--- config.mk ---
export PLATFORM = ihp-sg13g2
export DESIGN_NAME = alu_wb_stage
export DESIGN_NICKNAME = d
export VERILOG_FILES = /design/src/rtl/alu_wb_stage.sv
export SDC_FILE = /design/constraint.sdc
export NUM_CORES = 1
export LEC_CHECK = 0
export ABC_AREA = 1
export BUFFER_PORTS_ARGS = -buffer_cell sg13g2_buf_4
export CORE_ASPECT_RATIO = 0.7
export CORE_UTILIZATION = 52
export CTS_BUF_LIST = sg13g2_buf_8
export DETAILED_ROUTE_END_ITERATION = 12
export GPL_TIMING_DRIVEN = 0
export PLACE_DENSITY = 0.86
export SYNTH_ARGS = -nofsm -noshare
export SYNTH_HDL_FRONTEND = slang
export SYNTH_SLANG_ARGS = --single-unit
--- constraint.sdc ---
create_clock -name clk -period 1.05 [get_ports clk]
set_clock_uncertainty 0.05 [all_clocks]
set_input_delay 0.1575 -clock clk [delete_from_list [all_inputs] [get_ports clk]]
set_output_delay 0.1575 -clock clk [all_outputs]
set_load 0.005 [all_outputs]
--- src/rtl/alu_wb_stage.sv ---
// Writeback stage behind the 128-bit WideWord ALU: captures result/rd/byte-mask and queues up to two writes for the register file.
// Latency: a result accepted at edge N is presented on wb_* after edge N (1 cycle); there is no combinational pass-through.
// Backpressure: in_ready = (occupancy < 2) comes from registered state only; a register-file stall holds entries and never drops one.
// Optional forwarding search across the held entries is enabled by defining ALU_WB_FWD_EN.
module alu_wb_stage #(
    parameter int DEPTH = 2,
    parameter int AW    = 5
) (
    input  logic            clk,
    input  logic            reset_n,
    input  logic            in_valid,
    output logic            in_ready,
    input  logic [0:127]    in_result,
    input  logic [0:AW-1]   in_rd,
    input  logic [0:2]      in_ppp,
    input  logic [0:1]      in_ww,
    input  logic            in_wen,
    input  logic            flush,
    output logic            wb_valid,
    input  logic            wb_ready,
    output logic [0:127]    wb_data,
    output logic [0:AW-1]   wb_addr,
    output logic [0:15]     wb_mask,
    output logic [0:1]      occupancy
`ifdef ALU_WB_FWD_EN
    ,
    input  logic [0:AW-1]   fwd_rd,
    output logic            fwd_hit,
    output logic            fwd_partial,
    output logic [0:127]    fwd_data
`endif
);

    // One buffered register-file write; the byte mask is resolved at capture time.
    typedef struct packed {
        logic [0:127]  data;
        logic [0:AW-1] rd;
        logic [0:15]   mask;
    } entry_t;

    // Only a 2-entry queue is supported; FULL is the count at which input stalls.
    localparam logic [0:1] FULL = 2'(DEPTH);

    // Byte b belongs to element b >> ww (element 0 is the most significant);
    // the last element index is 15 >> ww. ppp 111 yields an empty mask.
    function automatic logic [0:15] make_mask(input logic [0:2] ppp, input logic [0:1] ww);
        logic [0:15] m;
        logic [3:0]  elem;
        logic [3:0]  last_elem;
        m         = '0;
        last_elem = 4'd15 >> ww;
        for (int i = 0; i < 16; i++) begin
            elem = 4'(i) >> ww;
            case (ppp)
                3'b000:  m[i] = 1'b1;
                3'b001:  m[i] = (i < 8);
                3'b010:  m[i] = (i >= 8);
                3'b011:  m[i] = ~elem[0];
                3'b100:  m[i] = elem[0];
                3'b101:  m[i] = (elem == 4'd0);
                3'b110:  m[i] = (elem == last_elem);
                default: m[i] = 1'b0;
            endcase
        end
        return m;
    endfunction

    logic [0:1] count_q;
    entry_t     head_q;
    entry_t     tail_q;
    entry_t     new_ent;
    logic       push_fire;
    logic       store;
    logic       pop;

    assign in_ready  = (count_q != FULL);
    assign wb_valid  = (count_q != 2'd0);
    assign occupancy = count_q;

    // A completed input handshake only occupies a slot when it really writes a register.
    assign push_fire = in_valid & in_ready & ~flush;
    assign store     = push_fire & in_wen & (in_ppp != 3'b111);
    assign pop       = wb_valid & wb_ready;

    assign new_ent.data = in_result;
    assign new_ent.rd   = in_rd;
    assign new_ent.mask = make_mask(in_ppp, in_ww);

    // Queue update: head_q is always the oldest entry, tail_q the second one.
    always_ff @(posedge clk or negedge reset_n) begin
        if (!reset_n) begin
            count_q <= 2'd0;
            head_q  <= '0;
            tail_q  <= '0;
        end else if (flush) begin
            // The head pop in this cycle still completes; everything left is discarded.
            count_q <= 2'd0;
        end else begin
            case (count_q)
                2'd0: begin
                    if (store) begin
                        head_q  <= new_ent;
                        count_q <= 2'd1;
                    end
                end
                2'd1: begin
                    if (pop && store) begin
                        head_q <= new_ent;
                    end else if (pop) begin
                        count_q <= 2'd0;
                    end else if (store) begin
                        tail_q  <= new_ent;
                        count_q <= 2'd2;
                    end
                end
                default: begin
                    // Full: in_ready is low, so only a pop can happen.
                    if (pop) begin
                        head_q  <= tail_q;
                        count_q <= 2'd1;
                    end
                end
            endcase
        end
    end

    // Head presentation; idle outputs are held at zero.
    always_comb begin
        wb_data = '0;
        wb_addr = '0;
        wb_mask = '0;
        if (wb_valid) begin
            wb_data = head_q.data;
            wb_addr = head_q.rd;
            wb_mask = head_q.mask;
        end
    end

`ifdef ALU_WB_FWD_EN
    // Youngest matching entry wins; a partial-mask winner reports partial so the hazard unit stalls.
    always_comb begin
        entry_t win;
        logic   found;
        win         = '0;
        found       = 1'b0;
        fwd_hit     = 1'b0;
        fwd_partial = 1'b0;
        fwd_data    = '0;
        if ((count_q == 2'd2) && (tail_q.rd == fwd_rd)) begin
            win   = tail_q;
            found = 1'b1;
        end else if ((count_q != 2'd0) && (head_q.rd == fwd_rd)) begin
            win   = head_q;
            found = 1'b1;
        end
        if (found) begin
            if (win.mask == 16'hFFFF) begin
                fwd_hit  = 1'b1;
                fwd_data = win.data;
            end else begin
                fwd_partial = 1'b1;
            end
        end
    end
`endif

endmodule

Word level (Yosys, flattened, before mapping)

Cells that the tools add are included.
Widths: inputs -> output; s select.

Memory bits (writable): 0
Bits in read-only memories: 0
Bits in registers: 300
Memories kept: 0
Latch bits: 0

Equality and inequality tests: 29
Bitwise gates (word level): 24
Add/sub/neg operators: 0
Divide/modulo/power cells: 0
Mux-type cells: 30
Shift operators: 16
Reduce and logical (&&, ||, !) cells: 28
Multipliers: 0
Order comparisons: 0

Operators by type and width:

| operator            | number |
|---|---|
| $mux 149            | 3 |
| $pmux 149 s2        | 1 |
| $mux 128            | 1 |
| $pmux 1 s5          | 15 |
| $logic_not 4->1     | 16 |
| $eq 4x4->1          | 15 |
| $shr 4x2->4 const A | 8 |
| $not 1->1           | 19 |
| $mux 16             | 1 |
| $shr 3x2->4 const A | 4 |
| $mux 2              | 6 |
| $eq 3x3->1 const B  | 3 |
| $ne 3x3->1 const B  | 3 |
| $reduce_and 4->1    | 2 |
| $shr 1x2->4 const A | 2 |
| $shr 2x2->4 const A | 2 |
| $eq 3x2->1 const B  | 2 |
| $ne 2x2->1 const B  | 3 |
| $and 1x1->1         | 5 |
| $mux 5              | 1 |
| $reduce_and 5->1    | 1 |
| $ne 4x4->1 const B  | 1 |
| $pmux 1 s4          | 1 |
| $pmux 2 s2          | 1 |
| other kinds (10)    | 11 |

Longest topological paths before layout

Gate-level depths: netlist (run 1).

Depth after elaboration: 10
Mapped depth: 12
Depth with buffers taken out: 10

Worst setup path after synthesis (run 1)

No wires, ideal clock.

Kind: reg2reg
Start: register count_q (netlist bit occupancy[0])
End: register head_q[13] (netlist bit)
Data arrival time: 0.970 ns
Data required time: 0.882 ns
Clock period less this slack: 1.138 ns
Cell stages (with the launch flop): 13
Library setup time: 0.118 ns
Slack: -0.088 ns
Cells stage by stage: dfrbpq_1 > buf_8 > a21oi_2 > nand2_2 > nor2_2 > nand2_2 > nand2_2 > nand2b_2 > buf_8 > buf_16 > buf_16 > nand2_2 > nand2_2

Word-level cells in the longest chain between the ends: 8
Elaborated cells between the ends (all ways): 15
Those cells by class: eq/ne (4); mux (1); bitwise (5); reduce/logical (5)

RTL lines:

| element                           | RTL line | RTL |
|---|---|---|
| from (decl)                       | 68       | `logic [0:1] count_q;` |
| from (signal assigned)            | 92       | `count_q <= 2'd0;` |
| from (signal assigned)            | 97       | `count_q <= 2'd0;` |
| from (signal assigned)            | 103      | `count_q <= 2'd1;` |
| $ne 2x2->1                        | 76       | `assign in_ready = (count_q != FULL);` |
| $and 1x1->1 (2 in series)         | 81       | `assign push_fire = in_valid & in_ready & ~flush;` |
| $and 1x1->1 (2 in series)         | 82       | `assign store = push_fire & in_wen & (in_ppp != 3'b111);` |
| $logic_and 1x1->1                 | 107      | `if (pop && store) begin` |
| $ne 2x2->1 (no source line)       | n/a      |  |
| $reduce_and 4->1 (no source line) | n/a      |  |
| to (signal assigned)              | 102      | `head_q <= new_ent;` |
| to (signal assigned)              | 108      | `head_q <= new_ent;` |
| to (signal assigned)              | 119      | `head_q <= tail_q;` |
| to (decl)                         | 69       | `entry_t head_q;` |

Several ways; a longest one is shown, not always the timed one.
A chain may end at the register's enable or synchronous reset.

Worst setup path after layout (run 1)

Start: register count_q (netlist bit occupancy[0])
End: register tail_q[81] (netlist bit)

Word-level cells in the longest chain between the ends: 8
Elaborated cells between the ends (all ways): 12
Those cells by class: eq/ne (2); bitwise (7); reduce/logical (3)

RTL lines:

| element                               | RTL line | RTL |
|---|---|---|
| $ne 2x2->1                            | 76       |  |
| $and 1x1->1 (2 in series)             | 81       |  |
| $and 1x1->1 (2 in series)             | 82       |  |
| $logic_and 1x1->1                     | 107      |  |
| $not 1->1 (no source line)            | n/a      |  |
| $reduce_and 5->1 (no source line) (*) | n/a      |  |
| to (signal assigned)                  | 112      | `tail_q <= new_ent;` |
| to (decl)                             | 70       | `entry_t tail_q;` |

Mark *: on every way between the ends. The rest lies on a longest branch, timed or not.

==> summary.txt, run 1 <==
Placement
  • Hpwl dp: around 54000 um
  • Setup WS pre-CTS: -1.465 ns
  • Routability congestion estimate: 0.5843
  • Placed insts: around 2300
  • Port bufs: approximately 290

Power and ir drop
  • Pwr/cell area: between 900 and 1000 mW/mm2
  • Pwr Total: 41.28 mW
  • Peak supply drop: around 25000 uV
  • Pleak: roughly 1300 nW

Routing
  • Antenna Nets Post-Route: 0
  • Via-per-instance ratio: 6.318
  • Detailed-route via count: 16110
  • Drt wl/cell: 33.24 um
  • Detailed Routing Iterations Pass 1: 5
  • Initial DRC count: around 1400
  • # DRC: 0
  • Final wirelength: 84720 um

Yosys
  • Register area share after synthesis: between 50% and 60%
  • Synthesis warning total: 1
  • Main synth FF type: dfrbpq_1
  • Mean post-synth cell area: 15.63 um2
  • Synthesized area: between 0.02 and 0.03 mm2
  • Synth area leaders: dfrbpq_1 (51%), nand2_1 (12%), nand2_2 (12%)
  • Top cell type's share of synthesized area: 50.62%
  • Distinct cells, synth: 26
  • Syn_nets: approximately 2000
  • Synthesized flop and latch total: 300
  • Largest area contributor in the netlist: dfrbpq_1
  • Mapped Cells: 1858

Layout
  • Commonest non-fill, non-tap cell in the layout: nand2_1
  • Nets: 2692
  • Fill cell count: 1840
  • Layout cell share with drive strength beyond 1: approximately two fifths
  • Non-Filler Instances: approximately 2500
  • Most frequent cells in the layout: nand2_1 (457), nand2_2 (329), buf_4 (303)
  • Ant. Diodes: 0
  • Area growth syn-to-layout: 48.22%
  • Layout Utilization: 79.23%

Setup path
  • Startpoint types: flip-flop
  • Register-to-Register Path Depth: 12
  • Worst setup EP type: flip-flop
  • CP max stage delay: around 0.22 ns
  • Flop2flop setup slack: -0.56 ns
  • WP depth: 12
  • Crit-path max FO: 8
  • Critical path class: reg -> reg
  • Critical Path RT: 1.16 ns
  • Setup crit end: tail_q[81]
  • Worst path arrival time: 1.72 ns
  • CP top delay family: buffers and inverters
  • Reg2reg start: occupancy[0]
  • Critical path's most frequent cell: buf_16
  • Slowest CP cell: nor4_2
  • R2r endpoint: tail_q[81]
  • Crit-path cells: buf_8, buf_8, nor4_2, nand2_2, buf_8, buf_16, buf_16, buf_16, buf_16, buf_16, buf_16, o21ai_1
  • Buf/Inv on CP: 9
  • Critical Path Source: occupancy[0]

STA
  • Max Clock Freq: 620.3 MHz
  • Final setup vio count: approximately 570
  • Max-fanout violation count: 0
  • Worst-margin pin slew: around 0.29 ns
  • Final min period: 1.612 ns
  • Final Max Tran Viols: 0
  • Setup TNS: -217.34 ns
  • Fin worst setup slack: -0.5620 ns
  • Fin crit share: 153.5%
  • Slew margin rel.: 88.28%
  • RSZ-0062 raised after global routing: yes
  • Final Hold Viols: 0

Status
  • Status: complete, but fails checks
  • Failing checks: negative setup slack

Die
  • Io pins: 297
  • Std-Cell Rows: 51
  • Tap Cells: 0
  • Initial Utilization: a little over half
  • Die width: 317.4 um
  • Core area: 0.05432 mm2
  • DIE HEIGHT: roughly 230 um
  • Die area: 0.07387 mm2

Global route
  • GR Overflow Total: 0
  • Vias in the first global route: 15970
  • Number of antenna violations at the first check in global routing: 0
  • First-pass GRT wire length: 121900 um
  • Largest net degree at the start of global routing: 9
  • Total GRT Usage: 14.07%

Min path
  • Worst hold path class: in -> reg
  • Worst Hold Launch: in_result[3]

Clocking
  • Total CTS buffers: 47
  • # clock sinks: 300
  • CTS max path bufs: 3
  • CTS H-tree lvls: 3
  • CTS tree: done
  • Root buf cell: buf_8
  • Clock transition at the registers of the reported paths: 0.04 ns
  • Skew-Pair Late Insertion Delay: 0.30 ns

Flow run
  • Maxcap violations: 0
-- power breakdown --
group          internal (mW)  switching (mW)  total (mW)
registers               21.2            1.76        22.9
clock network           3.46            3.10        6.55
logic                   7.17            4.62        11.8
total                   31.8            9.48        41.3
-- synthesized netlist by cell type, types with 2 or more instances --
library cell	count
nand2_1	473
nand2_2	313
dfrbpq_1	300
o21ai_1	278
nor2b_1	150
inv_1	149
buf_1	47
buf_2	26
nor2_1	23
buf_16	22
buf_4	18
a21oi_1	15
buf_8	10
mux2_1	8
nand3_1	8
a22oi_1	3
nand2b_1	3
a21oi_2	2
nor2_2	2
nor3_1	2
-- sequential cells by signal, indices dropped and copies added, names as in the netlist --
name / cells
head_q: 149
tail_q: 149
occupancy: 2
-- metrics by stage --
stage	hold slack [ns]	cell area, um2
floorplan	0.2045	29040
global placement	0.2230	33290
detailed placement	0.2273	34560
CTS	0.0001276	41710
global route	-0.003894	43040
finish	0.02525	43040
-- cell families after synthesis --
group,Yosys count,share of synthesized area (%)
AND/OR/NAND/NOR,978,29.51
flip-flops,300,50.62
multiplexers,8,0.4999
AO/OA/AOI/OAI,298,9.367
XOR/XNOR,1,0.04999
buffers and inverters,273,9.954
-- per-layer routing --
layer / part of all wire, % / routed length [um] / vias up / GRT usage, %
Metal1: - / - / 7392 / -
Metal2: 52 / 43860 / 7748 / 36.19
Metal3: 40 / 34230 / 947 / 20.91
Metal4: 7.7 / 6502 / 18 / 0.9301
Metal5: 0.15 / 123 / - / 0
-- timing repair --
item | 4_1_cts | 5_1_grt
setup buffers | 69 | 26
pin swaps | 36 | 38
hold endpoints to repair | 84 | 8
gates resized for setup | 528 | 135
hold buffers | 84 | 8
setup endpoints to repair | 556 | 610
-- layout make-up --
type	count	area (um2)	area share [%]
timing repair buffer	648	11250	26.15
clock buffer	49	1156	2.686
buffer	116	3126	7.264
inverter	150	823.7	1.914
sequential	300	14700	34.16
multi-input combinational	1285	11970	27.80
clock inverter	1	10.89	0.02530
-- worst min path at each step --
stage	end	slack [ns]	cells past startpoint
after global placement	head_q[20]	0.22	2
after floorplan	head_q[0]	0.20	0
after global routing	tail_q[65]	-0.004	3
after CTS	tail_q[107]	0.0001	3
after detailed placement	head_q[7]	0.23	2
final	tail_q[145]	0.03	3
-- worst reg2reg max path: cells and delay by family (launching register included) --
family,cells,stage delay (ns)
simple gates,2,0.34
buf+inv,9,0.74
flops,1,0.20
compound gates,1,0.13
Power figures use the tool's default switching activity.
==> run 2, diff against run 1 <==
--- a/config.mk
+++ b/config.mk
@@ -8,11 +8,11 @@
 export ABC_AREA = 1
 export BUFFER_PORTS_ARGS = -buffer_cell sg13g2_buf_4
 export CORE_ASPECT_RATIO = 0.7
-export CORE_UTILIZATION = 52
+export CORE_UTILIZATION = 45
 export CTS_BUF_LIST = sg13g2_buf_8
 export DETAILED_ROUTE_END_ITERATION = 12
 export GPL_TIMING_DRIVEN = 0
-export PLACE_DENSITY = 0.86
+export PLACE_DENSITY = 0.77
 export SYNTH_ARGS = -nofsm -noshare
 export SYNTH_HDL_FRONTEND = slang
 export SYNTH_SLANG_ARGS = --single-unit
==> run 2 against run 1 <==
  * The flow still finishes with violations (negative setup slack)
  * Critical path depth is 4 higher
  * Combinational power hardly changed
  * Worst hold slack worse by 0.0055 ns
  * Highest routed layer unchanged
  * Die area is 13% higher
  * Register-to-register slack better by 0.07 ns
  * Utilization is 9.3 points lower
  * Via count is 4.8% lower
  * Clock-buffer cell count is 1 higher
  * First-iteration DRC count is 23% lower
  * Non-clock buffer count is 29 higher
==> summary.txt, run 2 (synthesis results as in run 1) <==
Clocking
  • Skew-Pair Late Insertion Delay: 0.30 ns
  • CTS max path bufs: 3
  • CTS tree: done
  • # clock sinks: 300
  • CTS H-tree lvls: 3
  • Total CTS buffers: 47
  • Clock transition at the registers of the reported paths: 0.04 ns
  • Root buf cell: buf_8

Setup path
  • Crit-path max FO: 8
  • Buf/Inv on CP: 9
  • CP top delay family: buffers and inverters
  • Flop2flop setup slack: -0.49 ns
  • Crit-path cells: inv_4, a21oi_2, nand2_2, buf_2, nor2_2, nand2_2, buf_2, a21oi_2, buf_8, buf_8, buf_16, buf_16, buf_16, buf_16, nand2_2, nand2_2
  • R2r endpoint: head_q[34]
  • Critical path class: reg -> reg
  • Slowest CP cell: dfrbpq_2
  • Reg2reg start: occupancy[1]
  • CP max stage delay: 0.21 ns
  • Worst setup EP type: flip-flop
  • Startpoint types: flip-flop
  • Register-to-Register Path Depth: 16
  • Worst path arrival time: around 1.7 ns
  • Critical Path RT: approximately 1.2 ns

Min path
  • Worst hold path class: in -> reg
  • Hold Path End: tail_q[52]
  • Worst Hold Launch: in_result[96]
  • Hold path depth: 3

STA
  • Slew margin rel.: 89.38%
  • Fin worst setup slack: -0.4904 ns
  • Max-fanout violation count: 0
  • Worst-margin pin slew: 0.2662 ns
  • Setup TNS: -178.25 ns
  • Fin crit share: 146.7%
  • Final Max Tran Viols: 0
  • Final setup vio count: 509
  • Final Hold Viols: 0
  • Max Clock Freq: 649.2 MHz
  • RSZ-0062 raised after global routing: yes
  • Final min period: 1.540 ns

Routing
  • # DRC: 0
  • Via-per-instance ratio: a little under 6
  • Antenna Nets Post-Route: 0
  • Final wirelength: 80080 um
  • Drt wl/cell: a little over 30 um
  • Metal3 Wirelength: roughly 35000 um
  • Metal4 WL: 3864 um
  • Initial DRC count: roughly 1100
  • Metal2 WL: about 42000 um
  • Detailed Routing Iterations Pass 1: 5
  • Detailed-route via count: 15320

Placement
  • Routability congestion estimate: 0.5649
  • Hpwl dp: 54710 um
  • Placed insts: approximately 2300
  • Port bufs: 293

Layout
  • Area growth syn-to-layout: 51.59%
  • Nets: 2721
  • Layout cell share with drive strength beyond 1: 42.07%
  • Commonest non-fill, non-tap cell in the layout: nand2_1
  • Layout Utilization: 69.90%
  • Ant. Diodes: 0
  • Non-Filler Instances: 2579
  • Most frequent cells in the layout: nand2_1 (418), nand2_2 (368), buf_4 (302)

Status
  • Status: complete, but fails checks
  • Failing checks: negative setup slack

Global route
  • Largest net degree at the start of global routing: 9
  • Total GRT Usage: about an eighth
  • GR Overflow Total: 0
  • First-pass GRT wire length: 115800 um
  • Vias in the first global route: 15620
  • Number of antenna violations at the first check in global routing: 0

Power and ir drop
  • Peak supply drop: 33180 uV
  • Pleak: 1719 nW
  • Pwr/cell area: 933.9 mW/mm2
  • Pwr Total: 41.10 mW

Die
  • Die area: 0.08381 mm2
  • Die width: 338.6 um
  • DIE HEIGHT: 247.5 um
  • Io pins: 297
  • Initial Utilization: 46.11%
  • Core area: 0.06297 mm2
  • Std-Cell Rows: 55
  • Tap Cells: 0

Flow run
  • Maxcap violations: 0
[run 2: cell types whose count changed in the layout (fill, tap and decap cells not counted), sizes merged]
cell / before / now
buf: 721 / 738
dlygate4sd3: 92 / 105
[run 2: how the worst max path moves through the flow]
stage | start | endpoint | slack [ns] | depth (start not counted)
after detailed placement | occupancy[0] | head_q[131] | -1.49 | 15
final | occupancy[1] | head_q[34] | -0.49 | 16
after CTS | occupancy[1] | occupancy[1] | -0.42 | 18
after floorplan | occupancy[0] | head_q[100] | -0.08 | 12
after global placement | reset_n | head_q[53] | -1.40 | 1
after global routing | occupancy[1] | head_q[96] | -0.56 | 15
[run 2: cell type report]
type,instances,area [um2]
fillers,2611,18950
flip-flops and latches,300,14700
repair buffers,678,12130
multi-input cells,1285,12040
plain buffers,115,3139
clock buffers,50,1179
inverters,150,823.7
clock inverters,1,5.443
[run 2: metrics by stage]
step	hold WS, ns	area, um2	worst slack [ns]
global placement	0.2230	33290	-1.396
floorplan	0.2045	29040	-0.07866
global route	-0.004623	44020	-0.5551
finish	0.01976	44020	-0.4904
CTS	0.000007411	41900	-0.4218
detailed placement	0.2261	34530	-1.495
[run 2: per-layer routing]
layer   up-vias  share of wire, %  global-route usage (%)
Metal2     7277                52                   28.54
Metal4        6               4.8                  0.3462
Metal1     7460                 -                       -
Metal5        -             0.071                       0
Metal3      581                43                   18.85
[run 2: worst min-delay path, delay by kind of cell]
family                 cells  cell delay, ns
AO/OA/AOI/OAI              1            0.07
buffers and inverters      2            0.11
[run 2: timing repair]
| item | in CTS | in global routing |
|---|---|---|
| cloned | 0 | 0 |
| hold buffers | 98 | 7 |
| resized for setup | 515 | 212 |
| setup endpoints to repair | 496 | 535 |
| pin swaps | 87 | 54 |
| setup buffers | 70 | 44 |
| hold endpoints to repair | 98 | 7 |
[run 2: power by group]
part           switching [mW]  internal (mW)  total [mW]
Combinational            4.47           7.20        11.7
Clock                    3.05           3.52        6.57
Sequential               1.70           21.2        22.9
==> run 3, diff against run 2 <==
--- a/config.mk
+++ b/config.mk
@@ -7,12 +7,14 @@
 export LEC_CHECK = 0
 export ABC_AREA = 1
 export BUFFER_PORTS_ARGS = -buffer_cell sg13g2_buf_4
+export CELL_PAD_IN_SITES_DETAIL_PLACEMENT = 1
+export CELL_PAD_IN_SITES_GLOBAL_PLACEMENT = 2
 export CORE_ASPECT_RATIO = 0.7
-export CORE_UTILIZATION = 45
+export CORE_UTILIZATION = 34
 export CTS_BUF_LIST = sg13g2_buf_8
 export DETAILED_ROUTE_END_ITERATION = 12
 export GPL_TIMING_DRIVEN = 0
-export PLACE_DENSITY = 0.77
+export PLACE_DENSITY = 0.86
 export SYNTH_ARGS = -nofsm -noshare
 export SYNTH_HDL_FRONTEND = slang
 export SYNTH_SLANG_ARGS = --single-unit
==> run 3 against run 2 <==
  * First-iteration DRC count decreased by 41%
  * Worst setup slack got worse by 0.033 ns
  * Non-clock buffer count is 29 higher
  * Largest power group unchanged
  * Critical path type unchanged
  * The flow still finishes with violations (negative setup slack)
==> summary.txt, run 3 (synthesis results as in run 1) <==
STA
  • Final setup vio count: about 470
  • Worst hold slack: 0.03151 ns
  • Final min period: 1.574 ns
  • Max-fanout violation count: 0
  • Final Hold Viols: 0
  • RSZ-0062 raised after global routing: yes
  • Final Max Tran Viols: 0
  • Max Clock Freq: approximately 640 MHz
  • Slew margin rel.: 88.92%
  • Fin worst setup slack: -0.5237 ns
  • Fin crit share: 149.9%
  • Worst-margin pin slew: 0.2779 ns

Layout
  • Fill cell count: 5460
  • Post-Layout Inst Area: 0.04376 mm2
  • Layout cell share with drive strength beyond 1: 39.69%
  • Reg area: ~0.015 mm2
  • Most frequent cells in the layout: nand2_1 (444), nand2_2 (342), buf_4 (304)
  • Nets: between 2000 and 3000
  • Non-Filler Instances: 2608
  • Commonest non-fill, non-tap cell in the layout: nand2_1
  • Ant. Diodes: 0
  • Area growth syn-to-layout: 50.72%
  • Footprint of the multi-input gates: approximately 0.012 mm2

Clocking
  • CTS H-tree lvls: 3
  • # clock sinks: 300
  • Skew-Pair Late Insertion Delay: 0.30 ns
  • CTS tree: done
  • CTS max path bufs: 3
  • Clock transition at the registers of the reported paths: 0.04 ns
  • Root buf cell: buf_8
  • Total CTS buffers: 47

Power and ir drop
  • Pleak: between 2000 and 3000 nW
  • Peak supply drop: 19240 uV
  • Pwr Total: 40.99 mW
  • Pwr/cell area: ~940 mW/mm2

Setup path
  • Reg2reg start: occupancy[1]
  • Worst setup EP type: flip-flop
  • Critical Path Source: occupancy[1]
  • Critical Path RT: about 1.2 ns
  • Crit-path max FO: 7
  • Startpoint types: flip-flop
  • Worst path arrival time: roughly 1.7 ns
  • Critical path class: reg -> reg

Die
  • Io pins: 297
  • Die width: between 300 and 400 um
  • Die area: 0.1074 mm2
  • DIE HEIGHT: 279.5 um
  • Core area: 0.08442 mm2
  • Tap Cells: 0
  • Initial Utilization: around 34%
  • Std-Cell Rows: 64

Global route
  • Vias in the first global route: 16150
  • First-pass GRT wire length: 121900 um
  • Total GRT Usage: just under 10%
  • GR Overflow Total: 0
  • Number of antenna violations at the first check in global routing: 0
  • Largest net degree at the start of global routing: 9

Routing
  • Antenna Nets Post-Route: 0
  • # DRC: 0
  • Drt wl/cell: 32.10 um
  • Via-per-instance ratio: 5.618
  • Detailed Routing Iterations Pass 1: 5
  • Detailed-route via count: between 10000 and 15000
  • Final wirelength: 83700 um
  • Initial DRC count: 657

Placement
  • DP Area: 0.03454 mm2
  • Routability congestion estimate: about 0.48
  • Port bufs: 293
  • Placed insts: 2323
  • Hpwl dp: between 60000 and 70000 um

Flow run
  • Maxcap violations: 0

Min path
  • Worst hold path class: in -> reg
  • Worst Hold Launch: in_result[87]

Status
  • Status: complete, but fails checks
  • Failing checks: negative setup slack
==> run 3: cell types whose count changed in the layout (fill, tap and decap cells not counted) <==
cell           change
dlygate4sd3_1     +26
nand2_1           +26
nand2_2           -26
nor2b_1           +21
nor2b_2           -21
buf_16            -16
buf_1              +7
buf_2              +7
buf_8              +3
buf_4              +2
inv_1              -1
inv_4              +1
==> run 3: metrics by stage <==
stage          setup slack, ns  TNS, ns  util (%)
5_1_grt                -0.6210  -231.68     51.84
4_1_cts                -0.4891  -162.17     49.31
3_5_place_dp            -1.532  -482.95     40.92
3_3_place_gp            -1.553  -560.05     39.44
2_1_floorplan         -0.07866   -8.763         -
6_report               -0.5237  -184.00     51.84
==> run 3: final cells by class <==
class | count | area share, %
repair buffers | 708 | 28.30
flip-flops and latches | 300 | 33.59
clock inverters | 1 | 0.01244
clock buffers | 50 | 2.695
multi-input cells | 1285 | 27.13
inverters | 150 | 1.895
plain buffers | 114 | 6.385
==> run 3: where the power goes <==
group | internal, mW | switching (mW)
Sequential | 21.2 | 1.62
Clock | 3.52 | 3.11
Combinational | 7.21 | 4.37
==> run 3: routing by layer <==
| metal | track usage [%] | vias up | wire length, um |
|---|---|---|---|
| Metal1 | - | 7490 | - |
| Metal2 | 25.11 | 6994 | 48780 |
| Metal3 | 14.68 | 168 | 33820 |
| Metal4 | 0.09140 | 0 | 1103 |
| Metal5 | 0 | - | 0 |
==> run 3: worst paths after layout <==
path / end / slack (ns) / cells after the start
max in group asynchronous: tail_q[96] / -0.06 / 5
worst min-delay path: tail_q[61] / 0.03 / 3
worst max register to register: head_q[6] / -0.52 / 17
worst min register to register: head_q[54] / 0.23 / 2
worst max-delay path: head_q[6] / -0.52 / 17
min in group asynchronous: head_q[20] / 0.30 / 2
==> run 3: critical path: stages, from the launching register on <==
cell,delay (ns)
dfrbpq_2,0.22
inv_4,0.04
a21oi_2,0.07
nand2_2,0.09
nor2_2,0.09
buf_1,0.08
buf_2,0.08
nand2_2,0.07
nand2_2,0.04
nand2b_2,0.05
buf_8,0.09
buf_16,0.08
buf_16,0.09
buf_16,0.08
buf_16,0.07
buf_1,0.09
nand2_2,0.04
nand2_2,0.04
==> run 3: what timing repair did <==
action	CTS	global route
pin swaps	21	76
cloned	0	0
hold endpoints to repair	130	1
resized for setup	422	224
setup buffers	68	51
endpoints found under the setup margin	467	488
hold buffers	130	1
